## config.mk

```make
export PLATFORM = asap7
export DESIGN_NAME = dmem_bus_demux_flat
export DESIGN_NICKNAME = d
export VERILOG_FILES = /design/src/rtl/dmem_bus_demux_if.sv /design/src/rtl/dmem_bus_demux.sv /design/src/flat_wrapper.sv
export SDC_FILE = /design/constraint.sdc
export NUM_CORES = 1
export LEC_CHECK = 0
export BUFFER_PORTS_ARGS = -buffer_cell BUFx2_ASAP7_75t_R
export CORE_MARGIN = 1
export CORE_UTILIZATION = 49
export CORNER = BC
export DETAILED_ROUTE_END_ITERATION = 8
export PLACE_DENSITY = 0.85
export SYNTH_ARGS = -nofsm -noshare
export SYNTH_HDL_FRONTEND = slang
export SYNTH_SLANG_ARGS = --single-unit
```

## constraint.sdc

```tcl
# times in ps, capacitances in fF
create_clock -name clk -period 270 [get_ports clk]
set_input_delay 27 -clock clk [delete_from_list [all_inputs] [get_ports clk]]
set_output_delay 27 -clock clk [all_outputs]
set_load 5 [all_outputs]
```

## src/rtl/dmem_bus_demux_if.sv

```systemverilog
// Bus bundle of the data-memory demux: CPU request/response side,
// shared registered request fields and per-target handshakes.
interface dmem_bus_demux_if;
   logic        m_valid;
   logic        m_ready;
   logic        m_we;
   logic [31:0] m_addr;
   logic [31:0] m_wdata;
   logic        m_rvalid;
   logic [31:0] m_rdata;
   logic        m_err;

   logic        t_we;
   logic [31:0] t_addr;
   logic [31:0] t_wdata;

   logic        a_valid;
   logic        a_ready;
   logic        a_rvalid;
   logic [31:0] a_rdata;

   logic        b_valid;
   logic        b_ready;
   logic        b_rvalid;
   logic [31:0] b_rdata;

   modport slave (
      input  m_valid, m_we, m_addr, m_wdata,
      input  a_ready, a_rvalid, a_rdata,
      input  b_ready, b_rvalid, b_rdata,
      output m_ready, m_rvalid, m_rdata, m_err,
      output t_we, t_addr, t_wdata,
      output a_valid, b_valid
   );

   modport master (
      output m_valid, m_we, m_addr, m_wdata,
      output a_ready, a_rvalid, a_rdata,
      output b_ready, b_rvalid, b_rdata,
      input  m_ready, m_rvalid, m_rdata, m_err,
      input  t_we, t_addr, t_wdata,
      input  a_valid, b_valid
   );
endinterface

```

## src/rtl/dmem_bus_demux.sv

```systemverilog
// Routes one CPU data request to target A (RAM) or B (MMIO window).
// Define DEMUX_TIMEOUT_EN to bound each target transaction to TIMEOUT cycles.
module dmem_bus_demux #(
   parameter logic [31:0] B_BASE  = 32'h1000_0000,
   parameter logic [31:0] B_MASK  = 32'hF000_0000,
   parameter int          TIMEOUT = 16
) (
   input logic             clk,
   input logic             rst_n,
   dmem_bus_demux_if.slave bus
);
   typedef enum logic [2:0] {
      IDLE,
      REQ_A,
      REQ_B,
      WAIT_A,
      WAIT_B,
      RESP
   } state_t;

   state_t state;
   logic   sel_b;
   logic   misaligned;
   logic   accept;
   logic   tmo_hit;

   assign sel_b      = (bus.m_addr & B_MASK) == B_BASE;
   assign misaligned = |bus.m_addr[1:0];
   assign accept     = (state == IDLE) && bus.m_valid && bus.m_ready;

`ifdef DEMUX_TIMEOUT_EN
   localparam logic [15:0] TMO_LAST = 16'(TIMEOUT - 1);

   logic [15:0] tmo_cnt;

   // tmo_cnt = cycles already spent in REQ_x/WAIT_x for this request
   assign tmo_hit = tmo_cnt == TMO_LAST;

   always_ff @(posedge clk) begin
      if (!rst_n || accept) begin
         tmo_cnt <= '0;
      end else if (state inside {REQ_A, REQ_B, WAIT_A, WAIT_B}) begin
         tmo_cnt <= tmo_cnt + 16'd1;
      end
   end
`else
   logic unused_timeout;

   assign unused_timeout = TIMEOUT != 0;
   assign tmo_hit        = 1'b0;
`endif

   always_ff @(posedge clk) begin
      if (!rst_n) begin
         state       <= IDLE;
         bus.m_ready  <= 1'b0;
         bus.m_rvalid <= 1'b0;
         bus.m_rdata  <= '0;
         bus.m_err    <= 1'b0;
         bus.t_we     <= 1'b0;
         bus.t_addr   <= '0;
         bus.t_wdata  <= '0;
         bus.a_valid  <= 1'b0;
         bus.b_valid  <= 1'b0;
      end else begin
         bus.m_rvalid <= 1'b0;
         unique case (state)
            IDLE: begin
               bus.m_ready <= 1'b1;
               if (accept) begin
                  bus.m_ready <= 1'b0;
                  bus.t_we    <= bus.m_we;
                  bus.t_addr  <= bus.m_addr;
                  bus.t_wdata <= bus.m_wdata;
                  if (misaligned) begin
                     state        <= RESP;
                     bus.m_rvalid <= 1'b1;
                     bus.m_err    <= 1'b1;
                     bus.m_rdata  <= '0;
                  end else if (sel_b) begin
                     state       <= REQ_B;
                     bus.b_valid <= 1'b1;
                  end else begin
                     state       <= REQ_A;
                     bus.a_valid <= 1'b1;
                  end
               end
            end
            REQ_A: begin
               if (tmo_hit) begin
                  bus.a_valid  <= 1'b0;
                  state        <= RESP;
                  bus.m_rvalid <= 1'b1;
                  bus.m_err    <= 1'b1;
                  bus.m_rdata  <= '0;
               end else if (bus.a_ready) begin
                  bus.a_valid <= 1'b0;
                  state       <= WAIT_A;
               end
            end
            REQ_B: begin
               if (tmo_hit) begin
                  bus.b_valid  <= 1'b0;
                  state        <= RESP;
                  bus.m_rvalid <= 1'b1;
                  bus.m_err    <= 1'b1;
                  bus.m_rdata  <= '0;
               end else if (bus.b_ready) begin
                  bus.b_valid <= 1'b0;
                  state       <= WAIT_B;
               end
            end
            WAIT_A: begin
               if (bus.a_rvalid) begin
                  state        <= RESP;
                  bus.m_rvalid <= 1'b1;
                  bus.m_err    <= 1'b0;
                  bus.m_rdata  <= bus.t_we ? '0 : bus.a_rdata;
               end else if (tmo_hit) begin
                  state        <= RESP;
                  bus.m_rvalid <= 1'b1;
                  bus.m_err    <= 1'b1;
                  bus.m_rdata  <= '0;
               end
            end
            WAIT_B: begin
               if (bus.b_rvalid) begin
                  state        <= RESP;
                  bus.m_rvalid <= 1'b1;
                  bus.m_err    <= 1'b0;
                  bus.m_rdata  <= bus.t_we ? '0 : bus.b_rdata;
               end else if (tmo_hit) begin
                  state        <= RESP;
                  bus.m_rvalid <= 1'b1;
                  bus.m_err    <= 1'b1;
                  bus.m_rdata  <= '0;
               end
            end
            RESP: begin
               state       <= IDLE;
               bus.m_ready <= 1'b1;
            end
            default: begin
               state       <= IDLE;
               bus.m_ready <= 1'b0;
               bus.a_valid <= 1'b0;
               bus.b_valid <= 1'b0;
            end
         endcase
      end
   end
endmodule
```

## src/flat_wrapper.sv

```systemverilog
// flat-port wrapper written by rule: the top's interface ports become plain ports
module dmem_bus_demux_flat 
#(
   parameter logic [31:0] B_BASE  = 32'h1000_0000,
   parameter logic [31:0] B_MASK  = 32'hF000_0000,
   parameter int          TIMEOUT = 16
)
  (clk, rst_n, bus_m_valid, bus_m_we, bus_m_addr, bus_m_wdata, bus_a_ready, bus_a_rvalid, bus_a_rdata, bus_b_ready, bus_b_rvalid, bus_b_rdata, bus_m_ready, bus_m_rvalid, bus_m_rdata, bus_m_err, bus_t_we, bus_t_addr, bus_t_wdata, bus_a_valid, bus_b_valid);
  dmem_bus_demux_if bus_i ();
  input logic clk;
  input logic rst_n;
  input wire logic [$bits(bus_i.m_valid)-1:0] bus_m_valid;
  input wire logic [$bits(bus_i.m_we)-1:0] bus_m_we;
  input wire logic [$bits(bus_i.m_addr)-1:0] bus_m_addr;
  input wire logic [$bits(bus_i.m_wdata)-1:0] bus_m_wdata;
  input wire logic [$bits(bus_i.a_ready)-1:0] bus_a_ready;
  input wire logic [$bits(bus_i.a_rvalid)-1:0] bus_a_rvalid;
  input wire logic [$bits(bus_i.a_rdata)-1:0] bus_a_rdata;
  input wire logic [$bits(bus_i.b_ready)-1:0] bus_b_ready;
  input wire logic [$bits(bus_i.b_rvalid)-1:0] bus_b_rvalid;
  input wire logic [$bits(bus_i.b_rdata)-1:0] bus_b_rdata;
  output wire logic [$bits(bus_i.m_ready)-1:0] bus_m_ready;
  output wire logic [$bits(bus_i.m_rvalid)-1:0] bus_m_rvalid;
  output wire logic [$bits(bus_i.m_rdata)-1:0] bus_m_rdata;
  output wire logic [$bits(bus_i.m_err)-1:0] bus_m_err;
  output wire logic [$bits(bus_i.t_we)-1:0] bus_t_we;
  output wire logic [$bits(bus_i.t_addr)-1:0] bus_t_addr;
  output wire logic [$bits(bus_i.t_wdata)-1:0] bus_t_wdata;
  output wire logic [$bits(bus_i.a_valid)-1:0] bus_a_valid;
  output wire logic [$bits(bus_i.b_valid)-1:0] bus_b_valid;
  assign bus_i.m_valid = bus_m_valid;
  assign bus_i.m_we = bus_m_we;
  assign bus_i.m_addr = bus_m_addr;
  assign bus_i.m_wdata = bus_m_wdata;
  assign bus_i.a_ready = bus_a_ready;
  assign bus_i.a_rvalid = bus_a_rvalid;
  assign bus_i.a_rdata = bus_a_rdata;
  assign bus_i.b_ready = bus_b_ready;
  assign bus_i.b_rvalid = bus_b_rvalid;
  assign bus_i.b_rdata = bus_b_rdata;
  assign bus_m_ready = bus_i.m_ready;
  assign bus_m_rvalid = bus_i.m_rvalid;
  assign bus_m_rdata = bus_i.m_rdata;
  assign bus_m_err = bus_i.m_err;
  assign bus_t_we = bus_i.t_we;
  assign bus_t_addr = bus_i.t_addr;
  assign bus_t_wdata = bus_i.t_wdata;
  assign bus_a_valid = bus_i.a_valid;
  assign bus_b_valid = bus_i.b_valid;
  dmem_bus_demux #(.B_BASE(B_BASE), .B_MASK(B_MASK), .TIMEOUT(TIMEOUT)) u_core (.clk(clk), .rst_n(rst_n), .bus(bus_i));
endmodule
```

[Word level (Yosys, flattened, before mapping)]
Cells that the tools add are included.
Word-level totals
  register bits after elaboration: 105
  output and inout bits: 102
  word-level logic and storage cells: 77
Operators by class
  equal/unequal tests: 15
  multiplexer cells: 37
  bitwise logic cells: 2
  reduce and logical (&&, ||, !) cells: 13
Operators with widths (number)
  32-bit two-way mux: 6
  32-bit one-hot mux with 3 select lines: 1
  5-bit AND reduction: 4
  3-bit two-way mux: 6
  1-bit two-way mux: 17
  1-bit one-hot mux with 3 select lines: 5
  3-bit one-hot mux with 5 select lines: 1
  2-bit != test, second input constant: 6
  4-bit OR reduction: 3
  3-bit by 2-bit equality test with 1-bit output, second input constant: 2
  3-bit equality test, second input constant: 2
  2-bit by 1-bit != test with 1-bit output, second input constant: 3
  4-bit by 1-bit equality test with 1-bit output, second input constant: 1
  3-bit by 1-bit equality test with 1-bit output, second input constant: 1
  3-bit zero test: 1
  3-bit nonzero test: 1
  1-bit logical AND: 2
  2-bit two-way mux: 1
  1-bit inverter: 2
  2-bit AND reduction: 1
  2-bit OR reduction: 1

[Longest topological paths before layout]
Gate-level depths: netlist of run 1.
  word-level depth: 5
  gate-level depth with buffers: 8
  gate-level depth less buffers: 5

[Worst setup path after synthesis of run 1]
OpenSTA, ideal clock, no wires.
  path type: flip-flop to flip-flop
  start: reg u_core.state[0]
  end: reg u_core.bus.t_wdata[10] (netlist name)
  data arrival time: 185.7 ps
  data required time: 254.8 ps
  setup slack: 69.1 ps
  cell stages (with the launch flop): 8
  path buffers: 4
  cells stage by stage: DFFHQNx1 > BUFx2 > AND3x1 > BUFx2 > BUFx3 > BUFx2 > AO21x1 > OA211x2
Between the ends
  cells in the longest elaborated chain, start to end: 4
RTL lines
  start: declaration: RTL line dmem_bus_demux.sv:21  | state_t state;
  start signal: assignment: RTL line dmem_bus_demux.sv:55  | state <= IDLE;
  start signal: assignment: RTL line dmem_bus_demux.sv:76  | state <= RESP;
  start signal: assignment: RTL line dmem_bus_demux.sv:81  | state <= REQ_B;
  3-bit zero test *: RTL line dmem_bus_demux.sv:29, dmem_bus_demux.sv:67
  1-bit logical AND (2 in a row): RTL line dmem_bus_demux.sv:29  | assign accept = (state == IDLE) && bus.m_valid && bus.m_ready;
  2-bit AND reduction (no source line) *
Mark *: on every way between the ends. The rest lies on a longest branch, timed or not.
A chain may end at the register's enable or synchronous reset.

[Worst setup path in the final report of run 1]
  start: reg u_core.state[0]
  end: reg u_core.bus.m_rdata[29] (netlist name)
Between the ends
  cells in the longest elaborated chain, start to end: 5
RTL lines (RTL line)
  3-bit zero test: dmem_bus_demux.sv:29, dmem_bus_demux.sv:67
  1-bit logical AND (2 in a row): dmem_bus_demux.sv:29
  2-bit by 1-bit != test with 1-bit output (no source line)
  5-bit AND reduction (no source line)
Several ways; a longest one is shown, not always the timed one.

==> summary.txt, run 1 <==
Setup path
  – Critical R2R Capture: u_core.bus.m_rdata[29]
  – Reg2Reg Depth: 8
  – CP endpoint kind: register
  – Critical path class: reg -> reg
  – Startpoint Class: register
  – Critical Path, Cell by Cell: BUFx3 -> AND3x1 -> BUFx3 -> NOR2x1 -> BUFx6f -> AOI22x1 -> BUFx2 -> OAI22x1
  – Most common cell on crit path: BUFx3
  – Crit Reg-Reg Startpoint: u_core.state[0]
  – Crit path max fanout: 32
  – Max stage delay on crit path: 57 ps
  – Largest delay share family, worst path: buffers and inverters
  – Worst EP arrival: 289 ps
  – Critical Path RT: approximately 320 ps
  – R2R Setup Slk: between 20 and 30 ps
  – Worst path bufs/invs: 4
  – Critical-path cell with the highest stage delay: DFFHQNx1

Placed design
  – GPL Wtd Cong: 0.5679
  – Dpl ws: between 40 and 50 ps
  – Number of port buffers: between 200 and 250
  – Detail Placement HPWL: 1266 um
  – Post-DP Area: 85.18 sq um

Yosys
  – Synthesized area per cell: 0.1327 sq um
  – Most instantiated cells after synthesis: 111 x INVx1, 105 x DFFHQNx1, 74 x AO21x1, 69 x OA211x2, 34 x BUFx2
  – Post-synthesis sequential area ratio: 0.4488
  – Post-Synthesis Cell Area: 68.22 sq um
  – Ys Warns: 1
  – Synth async-reset ratio: 0
  – Most common cell in the netlist: INVx1
  – Gate Count Post-Synth: between 500 and 600
  – Top FF cell, synth: DFFHQNx1
  – Unique cell type count in the Yosys netlist: 27
  – Yosys top cell area share: 0.4488
  – Synth Register Bits: between 100 and 150
  – Synth top area cells: DFFHQNx1 45%, OA211x2 12%, AO21x1 9.5%
  – Syn Nets: 650
  – Largest area contributor in the netlist: DFFHQNx1

Clock network
  – CTS tree: built
  – Worst-path clk slew: 22 ps
  – Num CTS Buffers: 9
  – Maximum root-to-sink buffer count: 2
  – Clock latency on the worst-skew pair: between 40 and 50 ps
  – # clock sinks: 105
  – CTS root buf: BUFx4
  – Postcts setup bufs: 0
  – CTS H-tree lvls: 3

Pwr
  – Sw Share: 0.4084
  – Logic gate share of total power: 0.548
  – Cell Pwr Density: 29,180 nW/um^2
  – P_leak: between 50 and 60 nW
  – Psw: 0.001152 W
  – Clock Power Share: 0.121
  – Internal: 0.001668 W
  – Worst VDD drop: 9704 uV
  – Flop pwr share: 0.331

Hold path
  – Hold Crit Endpoint: u_core.bus.m_rdata[0]
  – Hold/Removal Path Class: in -> reg
  – Hold_sp: bus_b_rdata[0]
  – Hold depth: 4

Cells and area
  – Ant diodes: 0
  – Final-stage net count: approximately 1,000
  – Syn-to-layout area delta: 41.65%
  – Core Util, Final: 0.7071
  – Share of cells above drive strength 1: 0.5538
  – Post-route cell area: 96.64 sq um

Floorplanning
  – Rows: 43
  – Top-level port count: 238
  – Die height: 13.80 um
  – Initial Utilization: 0.4991
  – Die area: approximately 190 sq um
  – Core area: 136.7 sq um
  – Die width: 13.80 um

Timing
  – Least-Margin Pin Slew: 112.0 ps
  – Fmax: 4105 MHz
  – Final worst-path cycle share: 0.9023
  – Final Skew: a little under 4 ps
  – Setup-failing EPs final: 0
  – Setup ws final: 26.39 ps
  – Min Tclk post-route: roughly 240 ps
  – Max Slew Vio Count: 0
  – Setup tns final: 0 ps
  – RSZ-0062 raised after global routing: no
  – Final hold vios: 0
  – Max_slew headroom: 0.6499

Drt
  – Vias per Instance: 6.820
  – Vias: 6,486
  – DRC: 0
  – Antenna Nets Post-Route: 0
  – Pre-antenna DRT Iters: 4
  – Total Wirelength: approximately 1900 um
  – Initial drt markers: 196
  – Routed WL per cell: 2.022 um

GRT
  – First-pass GRT wire length: 3013 um
  – GRT Util Overall: 0.1209
  – Remaining global-route overflow: 0
  – Vias in the first global route: approximately 6,200
  – Largest net degree at the start of global routing: 50

Run status
  – Outcome: completed

Run
  – Max Cap Violations: 0
-- worst max path at each step --
stage                          from                endpoint  depth (start not counted)
CTS                 u_core.state[1]  u_core.bus.m_rdata[20]                          6
global placement    u_core.state[1]  u_core.bus.m_rdata[17]                          6
finish              u_core.state[0]  u_core.bus.m_rdata[29]                          8
global route        u_core.state[1]  u_core.bus.m_rdata[24]                          6
floorplan           u_core.state[0]  u_core.bus.t_wdata[10]                          7
detailed placement  u_core.state[1]  u_core.bus.m_rdata[20]                          6
-- per-layer routing --
layer  vias up  track usage  wire [um]
M7           -            0          0
M6           2            0          0
M5           2      0.05556        135
M4         161      0.04619        225
M3         581       0.2470        937
M2        3278       0.2436        624
M1        2462            -          -
-- cell families (layout without fill, tap and decap cells) --
kind of cell | after synthesis | count (layout) | share of synthesized area
compound gates | 222 | 222 | 0.3785
buf+inv | 158 | 509 | 0.1336
flops | 105 | 105 | 0.4488
simple gates | 29 | 29 | 0.03911
-- flip-flops by register name (all words and copies together) (netlist names) --
register / count
u_core.bus.a_valid: 1
u_core.bus.b_valid: 1
u_core.bus.m_err: 1
u_core.bus.m_rdata: 32
u_core.bus.m_ready: 1
u_core.bus.m_rvalid: 1
u_core.bus.t_addr: 32
u_core.bus.t_wdata: 32
u_core.bus.t_we: 1
u_core.state: 3
-- worst register-to-register path, stage delays in order, from the launching register on --
cell and delay (ps):
DFFHQNx1 57, BUFx3 25, AND3x1 28, BUFx3 25, NOR2x1 14, BUFx6f 21, AOI22x1 44, BUFx2 18
OAI22x1 8
-- repair_timing --
action / CTS / global route
hold buffers: 129 / 4
hold endpoints to repair: 97 / 4
gates resized for setup: 0 / 0
setup endpoints to repair: 0 / 0
-- metrics by stage --
| stage | hold WS (ps) | cells | total power [W] |
|---|---|---|---|
| 2_1_floorplan | 29.26 | 514 | 0.002142 |
| 3_3_place_gp | 35.19 | 803 | 0.002347 |
| 3_5_place_dp | 35.38 | 803 | 0.002368 |
| 4_1_cts | 0.2837 | 947 | 0.002804 |
| 5_1_grt | 0.2638 | 951 | 0.002896 |
| 6_report | 2.768 | 951 | 0.002820 |
-- placed cells by master, fill, tap and decap left out, drive strengths merged, types with 2 or more instances in the layout --
master,synthesis,layout
BUF,47,397
INV,111,112
DFFHQN,105,105
AO21,74,74
OA211,69,69
AOI22,32,32
OAI22,32,32
NAND2,5,5
NOR2,5,5
OR3,5,5
AND3,4,4
OA21,4,4
AND2,4,4
AO32,3,3
AOI21,3,3
OR2,2,2
OAI21,2,2
AND4,2,2
-- power groups by stage --
stage	clock network (W)	logic (W)	registers, W
after floorplan	0	0.00120	0.000945
after global placement	0	0.00139	0.000956
after detailed placement	0	0.00141	0.000958
after CTS	0.000343	0.00153	0.000931
after global routing	0.000358	0.00160	0.000939
final	0.000341	0.00155	0.000932
-- cell type report --
| type | count | area, sq um |
|---|---|---|
| Sequential cell | 105 | 30.62 |
| Tap cell | 86 | 2.508 |
| Clock inverter | 1 | 0.07290 |
| Inverter | 111 | 4.855 |
| Multi-Input combinational cell | 251 | 28.49 |
| Fill cell | 604 | 40.04 |
| Clock buffer | 14 | 1.691 |
| Timing Repair Buffer | 383 | 28.40 |
Note: power is estimated with default switching activity, not from simulation.
==> inputs of run 2 (changes only) <==
--- a/config.mk
+++ b/config.mk
@@ -10,6 +10,7 @@
 export CORE_UTILIZATION = 49
 export CORNER = BC
 export DETAILED_ROUTE_END_ITERATION = 8
+export GPL_TIMING_DRIVEN = 0
 export PLACE_DENSITY = 0.85
 export SYNTH_ARGS = -nofsm -noshare
 export SYNTH_HDL_FRONTEND = slang
==> summary.txt, run 2 (synthesis results as in run 1) <==
Cells and area
  – Final-stage net count: 1,040 (+4.3%)
  – Commonest non-fill, non-tap cell in the layout: BUFx2
  – Storage element area: 30.62 sq um (unchanged)
  – Post-route cell area: 100.8 sq um (+4.3%)
  – Most frequent cells in the layout: 413 x BUFx2, 111 x INVx1, 105 x DFFHQNx1
  – Fillers: 587 (-2.8%)
  – Footprint of the multi-input gates: 28.49 sq um (unchanged)
  – Regs by FF count: u_core.bus.m_rdata: 32 flops, u_core.bus.t_addr: 32 flops, u_core.bus.t_wdata: 32 flops
  – Final non-filler cell total: 995 (+4.6%)
  – Syn-to-layout area delta: 47.77%
  – Share of cells above drive strength 1: 0.5754 (+0.02160)
  – Ant diodes: 0 (unchanged)

Run status
  – Outcome: completed

GRT
  – First-pass GRT wire length: 3146 um (+4.4%)
  – Largest net degree at the start of global routing: 17 (-66%)
  – GRT Util Overall: 0.1269 (+0.005948)
  – Remaining global-route overflow: 0 (unchanged)
  – Vias in the first global route: 6,446 (+4.4%)

Hold path
  – Hold/Removal Path Class: in -> reg

Setup path
  – Worst EP arrival: 290 ps (about the same)
  – R2R Setup Slk: 22 ps (-4 ps)
  – Startpoint Class: register
  – Critical path class: reg -> reg
  – CP endpoint kind: register
  – Crit path max fanout: 10 (-69%)
  – Critical Path RT: 312 ps (-3 ps)

Pwr
  – Psw: 0.001193 W (+3.6%)
  – Logic gate share of total power: 0.548 (about the same)
  – Internal: 0.001813 W (+8.6%)
  – Cell Pwr Density: 29,810 nW/um^2 (+2.2%)
  – P_leak: 63.95 nW (+6.9%)
  – Flop pwr share: 0.308 (-0.023)
  – Clock Power Share: 0.143 (+0.022)
  – Sw Share: 0.3968 (-0.01155)
  – Worst VDD drop: 10,850 uV (+12%)

Floorplanning
  – Die area: 190.4 sq um (unchanged)
  – Core area: 136.7 sq um (unchanged)
  – Initial Utilization: 0.4991 (unchanged)
  – Top-level port count: 238 (unchanged)
  – Die height: 13.80 um (unchanged)
  – Die width: 13.80 um (unchanged)
  – Rows: 43 (unchanged)

Clock network
  – CTS root buf: BUFx4
  – Worst-path clk slew: 23 ps (about the same)
  – Num CTS Buffers: 9 (unchanged)
  – CTS H-tree lvls: 3 (unchanged)
  – Clock latency on the worst-skew pair: 50 ps (about the same)
  – # clock sinks: 105 (unchanged)
  – Cts hold-fix bufs: 138 (+7.0%)
  – CTS resizes: 0 (unchanged)
  – Maximum root-to-sink buffer count: 2 (unchanged)
  – CTS tree: built
  – Postcts setup bufs: 0 (unchanged)

Timing
  – Max Slew Vio Count: 0 (unchanged)
  – Final Skew: 3.648 ps (-0.1924 ps)
  – Setup-failing EPs final: 0 (unchanged)
  – Final hold vios: 0 (unchanged)
  – Setup tns final: 0 ps (unchanged)
  – RSZ-0062 raised after global routing: no
  – Min Tclk post-route: 247.6 ps (+4.008 ps)
  – Setup ws final: 22.38 ps (-4.008 ps)
  – Hold Slack: 2.562 ps (-0.2067 ps)
  – Least-Margin Pin Slew: 56.02 ps (-56.01 ps)
  – Final worst-path cycle share: 0.9171 (+0.01484)
  – Max_slew headroom: 0.8249 (+0.1750)
  – Fmax: 4038 MHz (-1.6%)

Placed design
  – Dpl ws: 47.90 ps (+0.9045 ps)
  – GPL Wtd Cong: 0.5987 (+5.4%)
  – Number of port buffers: 236 (-0.42%)
  – Placed insts: 836 (+4.1%)
  – Post-DP Area: 87.93 sq um (+3.2%)
  – Detail Placement HPWL: 1395 um (+10%)

Drt
  – Pre-antenna DRT Iters: 4 (unchanged)
  – Routed WL per cell: 2.000 um (-1.1%)
  – Antenna Nets Post-Route: 0 (unchanged)
  – Initial drt markers: 163 (-17%)
  – Vias: 6,582 (+1.5%)
  – DRC: 0 (unchanged)
  – Total Wirelength: 1990 um (+3.5%)
  – Vias per Instance: 6.615 (-3.0%)

Run
  – Max Cap Violations: 0 (unchanged)
## run 2: changes by cell type in the layout (fill, tap and decap cells not counted), sizes merged
cell	delta
BUF	+44
## run 2: through the flow
| stage | util | power (W) |
|---|---|---|
| CTS | 0.7349 | 0.002989 |
| finish | 0.7376 | 0.003005 |
| floorplan | - | 0.002142 |
| global route | 0.7376 | 0.003089 |
| detailed placement | 0.6434 | 0.002456 |
| global placement | 0.6434 | 0.002432 |
## run 2: area by class of cell
| class | count | area share |
|---|---|---|
| plain buffers | 47 | 0.04223 |
| clock buffers | 15 | 0.02358 |
| clock inverters | 1 | 0.0007232 |
| inverters | 111 | 0.04816 |
| multi-input cells | 251 | 0.2826 |
| flip-flops and latches | 105 | 0.3037 |
| well taps | 86 | 0.02488 |
| repair buffers | 379 | 0.2741 |
## run 2: power by group through the flow
| stage | Combinational (W) | Clock (W) | Sequential (W) |
|---|---|---|---|
| 3_5_place_dp | 0.00150 | 0 | 0.000953 |
| 6_report | 0.00165 | 0.000430 | 0.000927 |
| 3_3_place_gp | 0.00148 | 0 | 0.000950 |
| 5_1_grt | 0.00171 | 0.000446 | 0.000934 |
| 4_1_cts | 0.00163 | 0.000429 | 0.000926 |
| 2_1_floorplan | 0.00120 | 0 | 0.000945 |
## run 2: metal layers
layer  GRT usage  wire (um)
M2        0.2592        653
M4       0.04205        212
M5       0.06031        143
M7             0          0
M6             0          0
M3        0.2596        980
## run 2: critical path: stages, from the launching register on
cell      delay [ps]
DFFHQNx1          49
BUFx2             30
INVx1             16
AND3x1            16
BUFx3             18
NOR2x1            22
BUFx3             29
AOI22x1           11
BUFx2             17
OAI22x1           10
BUFx2             16
## run 2: worst paths after layout
kind                           from                     end  cells after the start
max                 u_core.state[0]   u_core.bus.m_rdata[1]                     10
min                 bus_b_rdata[31]  u_core.bus.m_rdata[31]                      4
max reg2reg         u_core.state[0]   u_core.bus.m_rdata[1]                     10
min reg2reg  u_core.bus.m_rdata[22]  u_core.bus.m_rdata[22]                      1
